### config.mk
export PLATFORM = asap7
export DESIGN_NAME = id_alu_issue
export DESIGN_NICKNAME = d
export VERILOG_FILES = /design/src/rtl/id_alu_issue.sv
export SDC_FILE = /design/constraint.sdc
export NUM_CORES = 1
export LEC_CHECK = 0
export BUFFER_PORTS_ARGS = -buffer_cell BUFx2_ASAP7_75t_R
export CAP_MARGIN = 20
export CORE_MARGIN = 1
export CORE_UTILIZATION = 35
export CORNER = TC
export DETAILED_ROUTE_END_ITERATION = 10
export PLACE_DENSITY = 0.61
export SLEW_MARGIN = 25
export SYNTH_ARGS = -nofsm -noshare
export SYNTH_HDL_FRONTEND = slang
export SYNTH_SLANG_ARGS = --single-unit
### constraint.sdc
# times in ps, capacitances in fF
create_clock -name clk -period 330 [get_ports clk]
set_input_delay 66 -clock clk [delete_from_list [all_inputs] [get_ports clk]]
set_output_delay 66 -clock clk [all_outputs]
set_load 1 [all_outputs]
### src/rtl/id_alu_issue.sv
// id_alu_issue: decodes RV64I integer-computational instructions into the
// one-hot ALU operation and operand bundle, held in a single ID/EX register
// with valid/ready handshakes on both sides and a flush that kills the entry.
module id_alu_issue #(
  parameter int XLEN = 64,
  parameter int OPW  = 14
) (
  input  logic            clk,
  input  logic            rst,
  input  logic            flush,
  input  logic            in_valid,
  output logic            in_ready,
  input  logic [31:0]     inst,
  input  logic [XLEN-1:0] pc,
  input  logic [XLEN-1:0] rs1_data,
  input  logic [XLEN-1:0] rs2_data,
  output logic            out_valid,
  input  logic            out_ready,
  output logic [OPW-1:0]  alu_op,
  output logic [XLEN-1:0] alu_src1,
  output logic [XLEN-1:0] alu_src2,
  output logic            alu_32,
  output logic [4:0]      rd,
  output logic            rf_we,
  output logic            illegal
);

  localparam logic [OPW-1:0] OP_ADD  = OPW'(1 << 11);
  localparam logic [OPW-1:0] OP_SUB  = OPW'(1 << 10);
  localparam logic [OPW-1:0] OP_SLT  = OPW'(1 << 9);
  localparam logic [OPW-1:0] OP_SLTU = OPW'(1 << 8);
  localparam logic [OPW-1:0] OP_AND  = OPW'(1 << 7);
  localparam logic [OPW-1:0] OP_OR   = OPW'(1 << 6);
  localparam logic [OPW-1:0] OP_XOR  = OPW'(1 << 5);
  localparam logic [OPW-1:0] OP_SLL  = OPW'(1 << 4);
  localparam logic [OPW-1:0] OP_SRL  = OPW'(1 << 3);
  localparam logic [OPW-1:0] OP_SRA  = OPW'(1 << 2);
  localparam logic [OPW-1:0] OP_NOP  = OPW'(1 << 1);

  localparam logic [6:0] OPC_LUI    = 7'b0110111;
  localparam logic [6:0] OPC_AUIPC  = 7'b0010111;
  localparam logic [6:0] OPC_OPIMM  = 7'b0010011;
  localparam logic [6:0] OPC_OP     = 7'b0110011;
  localparam logic [6:0] OPC_OPIMM32 = 7'b0011011;
  localparam logic [6:0] OPC_OP32   = 7'b0111011;

  localparam logic [6:0] F7_BASE = 7'b0000000;
  localparam logic [6:0] F7_ALT  = 7'b0100000;

  logic [6:0]      opcode;
  logic [2:0]      funct3;
  logic [6:0]      funct7;
  logic [5:0]      funct6;
  logic [XLEN-1:0] imm_i;
  logic [XLEN-1:0] imm_u;
  logic [XLEN-1:0] shamt6;
  logic [XLEN-1:0] shamt5;

  // The rs1 index is resolved by the regfile upstream; only its data arrives here.
  logic unused_rs1_idx;
  assign unused_rs1_idx = ^inst[19:15];

  assign opcode = inst[6:0];
  assign funct3 = inst[14:12];
  assign funct7 = inst[31:25];
  assign funct6 = inst[31:26];
  assign imm_i  = {{(XLEN-12){inst[31]}}, inst[31:20]};
  assign imm_u  = {{(XLEN-32){inst[31]}}, inst[31:12], 12'b0};
  assign shamt6 = {{(XLEN-6){1'b0}}, inst[25:20]};
  assign shamt5 = {{(XLEN-5){1'b0}}, inst[24:20]};

  logic [OPW-1:0]  raw_op;
  logic [XLEN-1:0] raw_src1;
  logic [XLEN-1:0] raw_src2;
  logic            raw_32;
  logic            raw_ill;

  // Raw decode: operation, operands and W-form flag before illegal masking.
  always_comb begin
    raw_op   = '0;
    raw_src1 = '0;
    raw_src2 = '0;
    raw_32   = 1'b0;
    raw_ill  = 1'b0;
    case (opcode)
      OPC_LUI: begin
        raw_op   = OP_NOP;
        raw_src2 = imm_u;
      end
      OPC_AUIPC: begin
        raw_op   = OP_ADD;
        raw_src1 = pc;
        raw_src2 = imm_u;
      end
      OPC_OPIMM: begin
        raw_src1 = rs1_data;
        raw_src2 = imm_i;
        case (funct3)
          3'b000: raw_op = OP_ADD;
          3'b010: raw_op = OP_SLT;
          3'b011: raw_op = OP_SLTU;
          3'b100: raw_op = OP_XOR;
          3'b110: raw_op = OP_OR;
          3'b111: raw_op = OP_AND;
          3'b001: begin
            raw_src2 = shamt6;
            if (funct6 == 6'b000000) raw_op = OP_SLL;
            else                     raw_ill = 1'b1;
          end
          default: begin
            raw_src2 = shamt6;
            if (funct6 == 6'b000000)      raw_op = OP_SRL;
            else if (funct6 == 6'b010000) raw_op = OP_SRA;
            else                          raw_ill = 1'b1;
          end
        endcase
      end
      OPC_OP: begin
        raw_src1 = rs1_data;
        raw_src2 = rs2_data;
        if (funct7 == F7_BASE) begin
          case (funct3)
            3'b000: raw_op = OP_ADD;
            3'b001: raw_op = OP_SLL;
            3'b010: raw_op = OP_SLT;
            3'b011: raw_op = OP_SLTU;
            3'b100: raw_op = OP_XOR;
            3'b101: raw_op = OP_SRL;
            3'b110: raw_op = OP_OR;
            default: raw_op = OP_AND;
          endcase
        end else if (funct7 == F7_ALT) begin
          case (funct3)
            3'b000: raw_op = OP_SUB;
            3'b101: raw_op = OP_SRA;
            default: raw_ill = 1'b1;
          endcase
        end else begin
          raw_ill = 1'b1;
        end
      end
      OPC_OPIMM32: begin
        raw_32   = 1'b1;
        raw_src1 = rs1_data;
        case (funct3)
          3'b000: begin
            raw_op   = OP_ADD;
            raw_src2 = imm_i;
          end
          3'b001: begin
            raw_src2 = shamt5;
            if (funct7 == F7_BASE) raw_op = OP_SLL;
            else                   raw_ill = 1'b1;
          end
          3'b101: begin
            raw_src2 = shamt5;
            if (funct7 == F7_BASE)     raw_op = OP_SRL;
            else if (funct7 == F7_ALT) raw_op = OP_SRA;
            else                       raw_ill = 1'b1;
          end
          default: raw_ill = 1'b1;
        endcase
      end
      OPC_OP32: begin
        raw_32   = 1'b1;
        raw_src1 = rs1_data;
        raw_src2 = rs2_data;
        case ({funct7, funct3})
          {F7_BASE, 3'b000}: raw_op = OP_ADD;
          {F7_ALT,  3'b000}: raw_op = OP_SUB;
          {F7_BASE, 3'b001}: raw_op = OP_SLL;
          {F7_BASE, 3'b101}: raw_op = OP_SRL;
          {F7_ALT,  3'b101}: raw_op = OP_SRA;
          default:           raw_ill = 1'b1;
        endcase
      end
      default: raw_ill = 1'b1;
    endcase
  end

  logic [OPW-1:0]  dec_op;
  logic [XLEN-1:0] dec_src1;
  logic [XLEN-1:0] dec_src2;
  logic            dec_32;
  logic            dec_we;

  // Illegal encodings carry an all-zero bundle so EX cannot act on stale operands.
  always_comb begin
    dec_op   = raw_op;
    dec_src1 = raw_src1;
    dec_src2 = raw_src2;
    dec_32   = raw_32;
    dec_we   = (inst[11:7] != 5'd0);
    if (raw_ill) begin
      dec_op   = '0;
      dec_src1 = '0;
      dec_src2 = '0;
      dec_32   = 1'b0;
      dec_we   = 1'b0;
    end
  end

  logic            valid_q, valid_d;
  logic [OPW-1:0]  op_q, op_d;
  logic [XLEN-1:0] src1_q, src1_d;
  logic [XLEN-1:0] src2_q, src2_d;
  logic            w32_q, w32_d;
  logic [4:0]      rd_q, rd_d;
  logic            we_q, we_d;
  logic            ill_q, ill_d;
  logic            accept;

  assign in_ready = ~flush & (~valid_q | out_ready);
  assign accept   = in_valid & in_ready;

  // Next-state of the ID/EX register: load on accept, drain on consume, kill on flush.
  always_comb begin
    valid_d = valid_q & ~out_ready;
    op_d    = op_q;
    src1_d  = src1_q;
    src2_d  = src2_q;
    w32_d   = w32_q;
    rd_d    = rd_q;
    we_d    = we_q;
    ill_d   = ill_q;
    if (accept) begin
      valid_d = 1'b1;
      op_d    = dec_op;
      src1_d  = dec_src1;
      src2_d  = dec_src2;
      w32_d   = dec_32;
      rd_d    = inst[11:7];
      we_d    = dec_we;
      ill_d   = raw_ill;
    end
    if (flush) valid_d = 1'b0;
  end

  // Pipeline register with synchronous reset clearing the whole bundle.
  always_ff @(posedge clk) begin
    if (rst) begin
      valid_q <= 1'b0;
      op_q    <= '0;
      src1_q  <= '0;
      src2_q  <= '0;
      w32_q   <= 1'b0;
      rd_q    <= '0;
      we_q    <= 1'b0;
      ill_q   <= 1'b0;
    end else begin
      valid_q <= valid_d;
      op_q    <= op_d;
      src1_q  <= src1_d;
      src2_q  <= src2_d;
      w32_q   <= w32_d;
      rd_q    <= rd_d;
      we_q    <= we_d;
      ill_q   <= ill_d;
    end
  end

  assign out_valid = valid_q;
  assign alu_op    = op_q;
  assign alu_src1  = src1_q;
  assign alu_src2  = src2_q;
  assign alu_32    = w32_q;
  assign rd        = rd_q;
  assign rf_we     = we_q;
  assign illegal   = ill_q;

endmodule

After elaboration in Yosys (flattened, before gate mapping)
Cells that the tools add are included.
{"block": "totals", "reg_bits": 151, "mem_count": 0, "elab_cells": 86, "mem_bits_ro": 0, "latch_bits": 0, "out_inout_bits": 152, "input_bits": 229, "ram_bits": 0}
{"block": "classes", "n_mux": 38, "reduce_logical": 14, "add_sub_neg": 0, "n_shift": 0, "n_div": 0, "n_lt_le_gt_ge": 0, "bitwise_logic": 7, "multipliers": 0, "n_eq_ne": 19}
{"operator": "64-bit one-hot mux with 2 select lines", "n": 2}
{"operator": "64-bit one-hot mux with 4 select lines", "n": 1}
{"operator": "64-bit two-way mux", "n": 3}
{"operator": "12-bit one-hot mux with 7 select lines", "n": 2}
{"operator": "14-bit one-hot mux with 6 select lines", "n": 1}
{"operator": "12-bit one-hot mux with 5 select lines", "n": 1}
{"operator": "12-bit one-hot mux with 3 select lines", "n": 1}
{"operator": "7-bit by 6-bit == test with 1-bit output, second input constant", "n": 4}
{"operator": "14-bit two-way mux", "n": 2}
{"operator": "11-bit one-hot mux with 2 select lines", "n": 1}
{"operator": "7-bit by 5-bit == test with 1-bit output, second input constant", "n": 3}
{"operator": "10-bit by 9-bit == test with 1-bit output, second input constant", "n": 2}
{"operator": "1-bit two-way mux", "n": 14}
{"operator": "3-bit == test, second input constant", "n": 4}
{"operator": "2-bit OR reduction", "n": 6}
{"operator": "11-bit two-way mux", "n": 1}
{"operator": "10-bit by 1-bit == test with 1-bit output, second input constant", "n": 1}
{"operator": "10-bit by 3-bit == test with 1-bit output, second input constant", "n": 1}
{"operator": "10-bit logical NOT", "n": 1}
{"operator": "5-bit two-way mux", "n": 2}
{"operator": "4-bit two-way mux", "n": 2}
{"operator": "7-bit logical NOT", "n": 1}
{"operator": "3-bit by 2-bit == test with 1-bit output, second input constant", "n": 2}
{"operator": "6-bit by 5-bit == test with 1-bit output, second input constant", "n": 1}
{"operator": "14 further kinds", "n": 19}

Depth between registers and ports, before layout
Gate-level depths: netlist of the first run.
{"block": "depth", "depth_word": 7, "mapped_depth": 8, "mapped_depth_nobuf": 5}

Worst setup path after synthesis of the first run
No wires, ideal clock.
{"block": "synth_timing", "path_type": "in2reg", "start": "in inst[14]", "end": "reg src1_q[48] (netlist: alu_src1[48])", "cell_stages": 8, "n_path_buf": 3, "required_ps": 313.0, "arrival_time_ps": 307.8, "slack_ps": 5.1, "setup_time_ps": 17.0, "path_cell_list": "BUFx2 OA31x2 OA211x2 OR4x1 AOI221x1 BUFx6f BUFx4f AO21x2"}
{"block": "synth_between", "elab_chain_cells": 7, "word_cells_on_any_way": 24, "classes_between": "11 x eq/ne; 8 x mux; 5 x reduce/logical"}
{"item": "start, declared", "line": "13", "rtl": "input logic [31:0] inst,"}
{"item": "3-bit == test / 3-bit logical NOT (equally long branches)", "line": "133, 145, 98"}
{"item": "2-bit OR reduction (no source line)"}
{"item": "1-bit two-way mux", "line": "133", "rtl": "case (funct3)"}
{"item": "1-bit two-way mux", "line": "132", "rtl": "end else if (funct7 == F7_ALT) begin"}
{"item": "1-bit two-way mux", "line": "121", "rtl": "if (funct7 == F7_BASE) begin"}
{"item": "1-bit one-hot mux with 5 select lines *", "line": "85", "rtl": "case (opcode)"}
{"item": "64-bit two-way mux *", "line": "194", "rtl": "if (raw_ill) begin"}
{"item": "end signal, assigned", "line": "253", "rtl": "src1_q <= src1_d;"}
{"item": "end, declared", "line": "205", "rtl": "logic [XLEN-1:0] src1_q, src1_d;"}
Every way passes the cells marked *; elsewhere a longest branch is shown, timed or not.
A chain may end at the register's enable or synchronous reset.

Worst setup path in the final report of the first run
{"block": "layout_timing", "start": "reg valid_q (netlist: out_valid)", "end": "out in_ready"}
{"block": "layout_between", "elab_chain_cells": 3}
{"item": "start, declared", "line": "203", "rtl": "logic valid_q, valid_d;"}
{"item": "start signal, assigned", "line": "251", "rtl": "valid_q <= valid_d;"}
{"item": "1-bit NOT", "line": "213", "rtl": "assign in_ready = ~flush & (~valid_q | out_ready);"}
{"item": "1-bit OR", "line": "213"}
{"item": "1-bit AND", "line": "213"}
{"item": "end, declared", "line": "12", "rtl": "output logic in_ready,"}
No other way between the ends.

==> metrics.yaml, run 1 <==
sta:
  final.setup.tns_ps: 0
  period_share_pct: 87.96
  setup_violations: 0
  hold_viol_final: 0
  final_max_slew_viol_count: 0
  rsz0062_at_grt: "false"
  fin_skew_ps: 5.119
  worst_pin_slew_ps: 147.2
  fmax_mhz: 3445
  maxSlewHeadroom_pct: 54.02
  fin_crit_ps: 290.3
drt:
  antenna_left: 0
  wl_m4_microns: 443
  vias: 11192
  wl_m2_mm: 1.477
  wl_m3_mm: 1.610
  drt_iter0_drc: 333
  wire_per_inst_microns: 2.393
  routed_wl_mm: 3.700
  viasPerCell: 7.239
  drt_drc_violations_left: 0
  drtPass1Iterations: 4
clock_tree:
  cts_tree: "built"
  clockBufferDepth: 2
  cts.sinks: 148
  cts_resized: 0
  cts_root_buf: "BUFx4"
  htreeDepth: 4
  clk_latency_ps: 84
  clk_pin_slew_worst_paths_ps: 18
  cts_hold_buf: 0
  cts_buffers: 17
  cts_setup_buffers: 0
hold_path:
  worstHoldStart: "rst"
  min_path_type: "primary input to flip-flop"
  min_path_cells: 2
place:
  port_buffers: 377
  dp_cells: 1514
  place_area_sq_um: 154.3
  place.gp.congestion: 0.5757
  dp.final_hpwl_mm: 2.803
logic_synthesis:
  seq_area_frac_synth_pct: 35.04
  ys_types: 32
  synthCells: 1038
  synth-seq-cells: 148
  yosysWarnings: 1
  synth_area_sq_um: 123.2
  syn_area_per_cell_sq_um: 0.1187
global_route:
  grt_overflow_total: 0
  grt_pass1_vias: 10235
  grt_usage_pct: 10.08
  grt_pass1_wl_mm: 5.543
  grt_max_degree: 75
critical_path:
  r2r-start: "out_valid$_SDFF_PP0_"
  cp.required_ps: 264
  critPathCaptureType: "output port"
  crit_chain: "OR2x2 > AND2x2 > BUFx2"
  critPathLaunch: "out_valid$_SDFF_PP0_"
  r2r_cells: 6
  crit_type: "flip-flop to output port"
  critPathLaunchType: "flip-flop"
  crit_path_max_incr_delay_ps: 61
  cp_max_fo: 7
  cp.arrival_ps: 224
  crit_slowest_cell: "DFFHQNx1"
pwr:
  pwr_density_cell_nw_per_um2: 7973
  power_leakage_nw: 175.4
  vdd_drop_max_v: 0.003347
finish:
  design_area_sq_um: 160.9
  fin_cells: 1546
  nNetsFinal: 1624
  drive_gt1_share_pct: 49.15
  diodes: 0
  area_growth_syn_to_layout_pct: 30.63
floorplan:
  die_w_microns: 20.76
  die_y_microns: 20.76
  io-pin-count: 381
  start_util_pct: 35.39
  coreArea_sq_um: 348.1
  die_area_sq_um: 430.9
  rows: 69
job:
  cap_violations: 0
run_status:
  status: "complete, no violations"
sequential cells by signal (all words and copies together) (netlist names):
name,flops
alu_src1,64
alu_src2,64
alu_op,11
rd,5
alu_32,1
illegal,1
out_valid,1
rf_we,1
placed cells by master (no fill, tap or decap), drive strengths merged, types with 6 or more instances in the layout:
cell type  count
AND4          15
INV          165
AND2         111
AO21         127
AND3         127
BUF          475
OA211          9
OA31          35
AO32          97
DFFHQN       148
OA21          34
AO22           6
NAND2          8
OR2            9
OR3            6
worst max-delay path, delay by kind of cell, from the launching register on:
family | cells | cell delay, ps
simple gates | 2 | 60
flops | 1 | 61
buf+inv | 1 | 19
Yosys cell counts:
master | count | area [sq um]
INVx1 | 159 | 6.955
OA31x2 | 35 | 7.655
AOI211x1 | 2 | 0.3499
AOI21x1 | 4 | 0.4666
DFFHQNx1 | 148 | 43.16
OA211x2 | 9 | 1.050
NAND2x1 | 8 | 0.6998
AND4x1 | 15 | 1.531
OR4x1 | 5 | 0.5103
AO31x2 | 1 | 0.2333
OAI22x1 | 2 | 0.2916
NOR2x1 | 5 | 0.4374
AND2x2 | 111 | 9.710
AO21x1 | 117 | 10.24
OAI21x1 | 2 | 0.2333
AOI221x1 | 2 | 0.4082
BUFx2 | 98 | 7.144
AO21x2 | 10 | 1.021
OA21x2 | 34 | 3.470
OR2x2 | 9 | 0.7873
BUFx3 | 4 | 0.3499
BUFx6f | 9 | 1.312
AND3x1 | 127 | 11.11
AND5x1 | 4 | 0.4666
TIELOx1 | 1 | 0.04374
OR3x1 | 6 | 0.5249
AO32x1 | 97 | 11.31
AO22x1 | 6 | 0.7873
NOR3x1 | 1 | 0.1604
INVx2 | 1 | 0.05832
BUFx4f | 1 | 0.1166
OR5x1 | 5 | 0.5832
report_power, final:
group | switching, mW | internal, mW | total [mW]
sequential | 0.000780 | 0.535 | 0.536
clock | 0.225 | 0.400 | 0.624
combinational | 0.0613 | 0.0618 | 0.123
per-layer routing:
layer	vias up	track usage (%)	share of wire, %
M4	187	4.384	12
M6	0	0	0
M2	5837	23.64	40
M3	830	18.33	44
M7	-	0	0
M1	4338	-	-
M5	0	3.207	4.6
final cells by class:
class	count	area [sq um]
sequential	148	43.16
clock buffer	27	6.138
timing repair buffer	448	35.91
tap	138	4.024
fill	1833	187.2
multi-input combinational	617	64.04
inverter	160	7.057
tie	3	0.1312
clock inverter	5	0.4520
logic make-up (layout without fill, tap and decap cells):
group	Yosys count	count (layout)	synth area share (%)
AOI/OAI and AO/OA	321	321	30.46
buffers and inverters	272	640	12.94
DFF	148	148	35.04
other	1	3	0.03551
and+or+nand+nor	296	296	21.53
worst paths after layout:
check / end / slack [ps]
worst max-delay path: in_ready / 40
worst min-delay path: alu_op[4]$_SDFFE_PP0P_ / 8
worst max register to register: alu_src2[38]$_SDFFE_PP0P_ / 44
worst min register to register: alu_op[6]$_SDFFE_PP0P_ / 55
stage by stage:
stage	utilization, %	power, mW	setup slack [ps]	hold slack [ps]
2_1_floorplan	-	0.6108	5.138	50.47
3_3_place_gp	44.33	0.6759	-16.19	54.04
3_5_place_dp	44.33	0.6762	-19.63	53.45
4_1_cts	46.23	1.289	35.01	3.840
5_1_grt	46.23	1.309	27.99	2.706
6_report	46.23	1.283	39.74	8.174
Note: power is estimated with default switching activity, not from simulation.
==> inputs of run 2 (changes only) <==
--- a/config.mk
+++ b/config.mk
@@ -5,13 +5,15 @@
 export SDC_FILE = /design/constraint.sdc
 export NUM_CORES = 1
 export LEC_CHECK = 0
+export ABC_AREA = 1
 export BUFFER_PORTS_ARGS = -buffer_cell BUFx2_ASAP7_75t_R
 export CAP_MARGIN = 20
 export CORE_MARGIN = 1
 export CORE_UTILIZATION = 35
 export CORNER = TC
 export DETAILED_ROUTE_END_ITERATION = 10
-export PLACE_DENSITY = 0.61
+export HOLD_SLACK_MARGIN = 6.0
+export PLACE_DENSITY = 0.6
 export SLEW_MARGIN = 25
 export SYNTH_ARGS = -nofsm -noshare
 export SYNTH_HDL_FRONTEND = slang
==> run 2 against run 1 <==
Die area rose by 7.7%; global-route usage fell by 0.36 points; clock power shrank 14%; hold slack improved by 9.9 ps; register-to-register slack got worse by 39 ps; cell count is 5.0% higher; utilization decreased by 1.0 points; clock-buffer cell count shrank 2; setup slack lost 34 ps; via count fell by 1.1%.
==> metrics.yaml, run 2 <==
pwr:
  pwr_density_cell_nw_per_um2: 8346
  vdd_drop_max_v: 0.003315
  power_leakage_nw: 169.1
clock_tree:
  cts_buffers: 17
  cts.sinks: 148
  cts_resized: 0
  clockBufferDepth: 2
  htreeDepth: 4
  clk_latency_ps: 85
  cts_setup_buffers: 0
  cts_hold_buf: 1
  clk_pin_slew_worst_paths_ps: 17
  cts_root_buf: "BUFx4"
  cts_tree: "built"
logic_synthesis:
  synthCells: 1098
  synth.top_cells.by_area: "DFFHQNx1 (32%), OA21x2 (11%), AND2x4 (7.5%), AO221x1 (7.0%), AO21x1 (6.5%)"
  synthArstFlopShare_pct: 0
  ys_types: 31
  syn_area_per_cell_sq_um: 0.1218
  seq_area_frac_synth_pct: 32.28
  synth_top_area_cell: "DFFHQNx1"
  synth.most_common_cell: "INVx1"
  yosysWarnings: 1
  synth-seq-cells: 148
  ys.flop_type: "DFFHQNx1"
  synth_common_cells: "INVx1 (174), DFFHQNx1 (148), OA21x2 (146)"
  netlist.area_leader.share_pct: 32.28
  synth_area_sq_um: 133.7
job:
  cap_violations: 0
sta:
  period_share_pct: 98.38
  holdWs_ps: 18.02
  worst_pin_slew_ps: 139.0
  fin_crit_ps: 324.6
  fmax_mhz: 3080
  final_max_slew_viol_count: 0
  hold_viol_final: 0
  maxSlewHeadroom_pct: 56.57
  rsz0062_at_grt: "false"
  fin_skew_ps: 4.349
  setup_violations: 0
drt:
  antenna_left: 0
  drtPass1Iterations: 4
  drt_iter0_drc: 190
  viasPerCell: 6.818
  vias: 11066
  routed_wl_mm: 3.751
  drt_drc_violations_left: 0
  wire_per_inst_microns: 2.311
finish:
  final_common_cell: "BUFx2"
  drive_gt1_share_pct: 53.62
  design_area_sq_um: 171.3
  diodes: 0
  nNetsFinal: 1695
  final_cell_mix: "BUFx2 (380), INVx1 (171), DFFHQNx1 (148), OA21x2 (146), AO21x1 (99)"
  area_growth_syn_to_layout_pct: 28.12
floorplan:
  rows: 72
  io-pin-count: 381
  die_w_microns: 21.54
  die_area_sq_um: 464.1
  coreArea_sq_um: 379.0
  die_y_microns: 21.54
  start_util_pct: 35.28
critical_path:
  r2r_slack_ps: 5
  cp.arrival_ps: 398
  critPathCaptureType: "flip-flop"
  critPathLaunchType: "flip-flop"
  crit_type: "flip-flop to flip-flop"
  cp_max_fo: 66
  cp.required_ps: 404
global_route:
  grt_usage_pct: 9.722
  grt_pass1_vias: 10593
  grt_overflow_total: 0
  grt_pass1_wl_mm: 5.672
  grt_max_degree: 75
hold_path:
  min_path_type: "primary input to flip-flop"
place:
  place.gp.congestion: 0.5611
  dp.final_hpwl_mm: 2.861
  port_buffers: 377
  place_area_sq_um: 165.5
run_status:
  status: "complete, no violations"
==> run 2: cell count changes after synthesis, moves of 35 or more <==
cell / previous run / this run
AND2x4: 0 / 69
AND3x1: 127 / 6
AO221x1: 0 / 64
AO32x1: 97 / 0
AOI21x1: 4 / 65
OA21x2: 34 / 146
OA31x2: 35 / 0
OAI21x1: 2 / 63
==> run 2: power by group <==
part | internal [mW] | switching [mW] | leakage (nW)
clock network | 0.315 | 0.224 | 8.03
logic | 0.171 | 0.144 | 128
registers | 0.567 | 0.00735 | 33.0
==> run 2: cell type report <==
class / count / area [sq um]
fillers: 2046 / 207.7
multi-input cells: 672 / 74.47
flip-flops and latches: 148 / 43.16
repair buffers: 446 / 35.60
inverters: 178 / 7.961
clock buffers: 25 / 4.884
well taps: 144 / 4.199
clock inverters: 7 / 0.8602
tie cells: 3 / 0.1312
==> run 2: cell families (layout without fill, tap and decap cells) <==
logic type,count (synthesis),after routing,share of synthesized area (%)
flops,148,148,32.28
buf+inv,277,656,11.98
compound gates,443,443,36.42
simple gates,229,229,19.29
other cells,1,3,0.03272
==> run 2: path summary, 6_finish.rpt <==
kind / cells past startpoint / startpoint / endpoint
max: 8 / out_valid$_SDFF_PP0_ / alu_src2[4]$_SDFFE_PP0P_
min: 4 / rs2_data[54] / alu_src2[54]$_SDFFE_PP0P_
max reg2reg: 8 / out_valid$_SDFF_PP0_ / alu_src2[4]$_SDFFE_PP0P_
min reg2reg: 1 / alu_op[2]$_SDFFE_PP0P_ / alu_op[2]$_SDFFE_PP0P_
==> run 2: critical path: stages (launching register included) <==
cell	delay, ps
DFFHQNx1	54
OR2x2	24
AND2x2	22
NAND2x1	21
INVx4	27
BUFx24	35
OA21x2	44
OA21x2	23
AND2x4	18
==> run 2: per-layer routing <==
metal	up-vias	wire length (microns)	global-route usage [%]
M3	718	1568	17.43
M6	2	0	0
M2	5778	1446	21.44
M4	201	557	6.187
M1	4365	-	-
M5	2	179	3.017
M7	-	0	0
==> run 2: stage by stage <==
| stage | setup slack [ps] | setup TNS (ps) | util [%] | instances | power [mW] |
|---|---|---|---|---|---|
| 2_1_floorplan | 20.73 | 0 | - | 1100 | 0.8010 |
| 3_5_place_dp | -5.835 | -226.2 | 43.66 | 1590 | 0.9087 |
| 3_3_place_gp | -4.016 | -80.88 | 43.66 | 1590 | 0.9078 |
| 5_1_grt | 12.35 | 0 | 45.19 | 1623 | 1.471 |
| 4_1_cts | 38.11 | 0 | 45.19 | 1623 | 1.442 |
| 6_report | 5.354 | 0 | 45.19 | 1623 | 1.429 |
==> inputs of run 3 (changes only) <==
--- a/config.mk
+++ b/config.mk
@@ -13,7 +13,7 @@
 export CORNER = TC
 export DETAILED_ROUTE_END_ITERATION = 10
 export HOLD_SLACK_MARGIN = 6.0
-export PLACE_DENSITY = 0.6
+export PLACE_DENSITY = 0.58
 export SLEW_MARGIN = 25
 export SYNTH_ARGS = -nofsm -noshare
 export SYNTH_HDL_FRONTEND = slang
==> constraint.sdc (replaced) <==
# times in ps, capacitances in fF
create_clock -name clk -period 310 [get_ports clk]
set_input_delay 62 -clock clk [delete_from_list [all_inputs] [get_ports clk]]
set_output_delay 62 -clock clk [all_outputs]
set_load 1 [all_outputs]
==> run 3 against run 2 <==
Clock power rose by 15%; combinational power grew 7.6%; die area is the same; total power is 9.9% higher; via count down 0.24%; critical path depth stayed put; clock-buffer cell count is the same; non-clock buffer count rose by 19; setup slack improved by 2.1 ps; register-to-register slack gained 2 ps; sequential power increased by 6.6%; cell area grew 1.5%; critical path type unchanged; critical endpoint is now alu_src2[46]$_SDFFE_PP0P_.
==> metrics.yaml, run 3 (synthesis gave the netlist of run 2 again) <==
run_status:
  status: "complete, no violations"
floorplan:
  rows: 72
  coreArea_sq_um: 379.0
  die_w_microns: 21.54
  start_util_pct: 35.28
  die_y_microns: 21.54
  io-pin-count: 381
  die_area_sq_um: 464.1
pwr:
  p_comb_share_pct: 21.6
  p_clk_share_pct: 39.4
  pwr-share-seq_pct: 39.0
  switching_power_uw: 399.6
  vdd_drop_max_v: 0.003844
  total_power_mw: 1.570
  power_leakage_nw: 174.9
  power.internal_mw: 1.171
  switching_share_pct: 25.44
  pwr_density_cell_nw_per_um2: 9032
place:
  port_buffers: 377
  place.gp.congestion: 0.5579
  place_area_sq_um: 167.6
  dp.final_hpwl_mm: 2.848
finish:
  nNetsFinal: 1714
  final_cell_mix: "BUFx2 (379), INVx1 (171), DFFHQNx1 (148), OA21x2 (146), AO21x1 (99)"
  design_area_sq_um: 173.9
  diodes: 0
  n_fill_cell: 2028
  drive_gt1_share_pct: 54.24
  area_growth_syn_to_layout_pct: 30.07
  final_common_cell: "BUFx2"
  fin_util_pct: 45.88
sta:
  setup_violations: 0
  hold_viol_final: 0
  rsz0062_at_grt: "false"
  maxSlewHeadroom_pct: 66.12
  fmax_mhz: 3305
  final_max_slew_viol_count: 0
  fin_skew_ps: 5.397
  worst_pin_slew_ps: 108.4
  fin_crit_ps: 302.5
  period_share_pct: 97.59
critical_path:
  r2r_cells: 8
  critPathCaptureType: "flip-flop"
  crit_chain: "OR2x2 > AND2x2 > NAND2x2 > INVx4 > BUFx10 > OA21x2 > OAI21x1 > AOI21x1"
  r2r-start: "out_valid$_SDFF_PP0_"
  r2r_slack_ps: 7
  cp_max_fo: 50
  critPathLaunchType: "flip-flop"
  cp.arrival_ps: 370
  crit_slowest_cell: "DFFHQNx1"
  cp_top_family: "simple AND/OR/NAND/NOR gates"
  crit_path_max_incr_delay_ps: 55
  reg2reg_to: "alu_src2[46]$_SDFFE_PP0P_"
  path_buf_inv: 2
  crit_type: "flip-flop to flip-flop"
  cp.required_ps: 378
hold_path:
  hold_end: "rd[0]$_SDFFE_PP0P_"
  worstHoldStart: "inst[7]"
  min_path_type: "primary input to flip-flop"
  min_path_cells: 3
global_route:
  grt_usage_pct: 9.601
  grt_pass1_vias: 10472
  grt_max_degree: 79
  grt_overflow_total: 0
  grt_pass1_wl_mm: 5.611
clock_tree:
  clockBufferDepth: 2
  cts_buffers: 17
  cts.sinks: 148
  htreeDepth: 4
  cts_setup_buffers: 0
  clk_pin_slew_worst_paths_ps: 17
  clk_latency_ps: 86
  cts_tree: "built"
  cts_root_buf: "BUFx4"
drt:
  antenna_left: 0
  wire_per_inst_microns: 2.275
  routed_wl_mm: 3.734
  drt_iter0_drc: 282
  drtPass1Iterations: 4
  vias: 11039
  drt_drc_violations_left: 0
  viasPerCell: 6.727
job:
  cap_violations: 0
==> run 3: metal layers <==
| layer | wire, microns | up-vias | part of all wire [%] | track usage [%] |
|---|---|---|---|---|
| M1 | - | 4402 | - | - |
| M2 | 1497 | 5759 | 40 | 22.24 |
| M3 | 1569 | 688 | 42 | 17.12 |
| M4 | 499 | 190 | 13 | 5.156 |
| M5 | 167 | 0 | 4.5 | 2.903 |
| M6 | 0 | 0 | 0 | 0 |
| M7 | 0 | - | 0 | 0 |
==> run 3: stage by stage <==
| step | hold WS [ps] | setup WS, ps | cells | setup TNS [ps] |
|---|---|---|---|---|
| after floorplan | 58.43 | 4.725 | 1100 | 0 |
| after global placement | 62.48 | -30.77 | 1609 | -2966 |
| after detailed placement | 61.90 | -31.53 | 1609 | -3075 |
| after CTS | 10.04 | 4.988 | 1641 | 0 |
| after global routing | 7.302 | 10.08 | 1641 | 0 |
| final | 14.36 | 7.456 | 1641 | 0 |
==> run 3: layout make-up <==
| type | instances | area, sq um | share of cell area (%) |
|---|---|---|---|
| Sequential cell | 148 | 43.16 | 24.82 |
| Multi-Input combinational cell | 672 | 74.53 | 42.86 |
| Tie cell | 3 | 0.1312 | 0.07547 |
| Timing Repair Buffer | 465 | 37.85 | 21.77 |
| Inverter | 178 | 7.961 | 4.578 |
| Clock buffer | 25 | 5.482 | 3.153 |
| Tap cell | 144 | 4.199 | 2.415 |
| Clock inverter | 6 | 0.5686 | 0.3270 |
==> run 3: repair_timing <==
item	4_1_cts	5_1_grt
gates resized for setup	0	4
endpoints found under the hold margin	2	0
endpoints found under the setup margin	0	54
hold buffers	1	0
==> run 3: power by group through the flow <==
| stage | Combinational (mW) | Sequential, mW | Clock, mW |
|---|---|---|---|
| after floorplan | 0.223 | 0.629 | 0 |
| after CTS | 0.342 | 0.612 | 0.628 |
| final | 0.340 | 0.612 | 0.619 |
| after global routing | 0.358 | 0.611 | 0.648 |
| after global placement | 0.340 | 0.630 | 0 |
| after detailed placement | 0.340 | 0.630 | 0 |
==> run 3: tightest hold or removal path, cell delays in order <==
cell    delay [ps]
BUFx2           16
OA21x2          22
OA21x2          15
==> run 3: worst max path at each step <==
stage                               startpoint                         to  slack [ps]  cells past startpoint
final                     out_valid$_SDFF_PP0_  alu_src2[46]$_SDFFE_PP0P_           7                      8
after global routing      out_valid$_SDFF_PP0_  alu_src1[30]$_SDFFE_PP0P_          10                      8
after CTS                 out_valid$_SDFF_PP0_   alu_src1[2]$_SDFFE_PP0P_           5                      7
after detailed placement               inst[1]  alu_src2[30]$_SDFFE_PP0P_         -32                     12
after global placement                 inst[1]  alu_src2[30]$_SDFFE_PP0P_         -31                     12
after floorplan                        inst[1]  alu_src2[33]$_SDFFE_PP0P_           5                     12
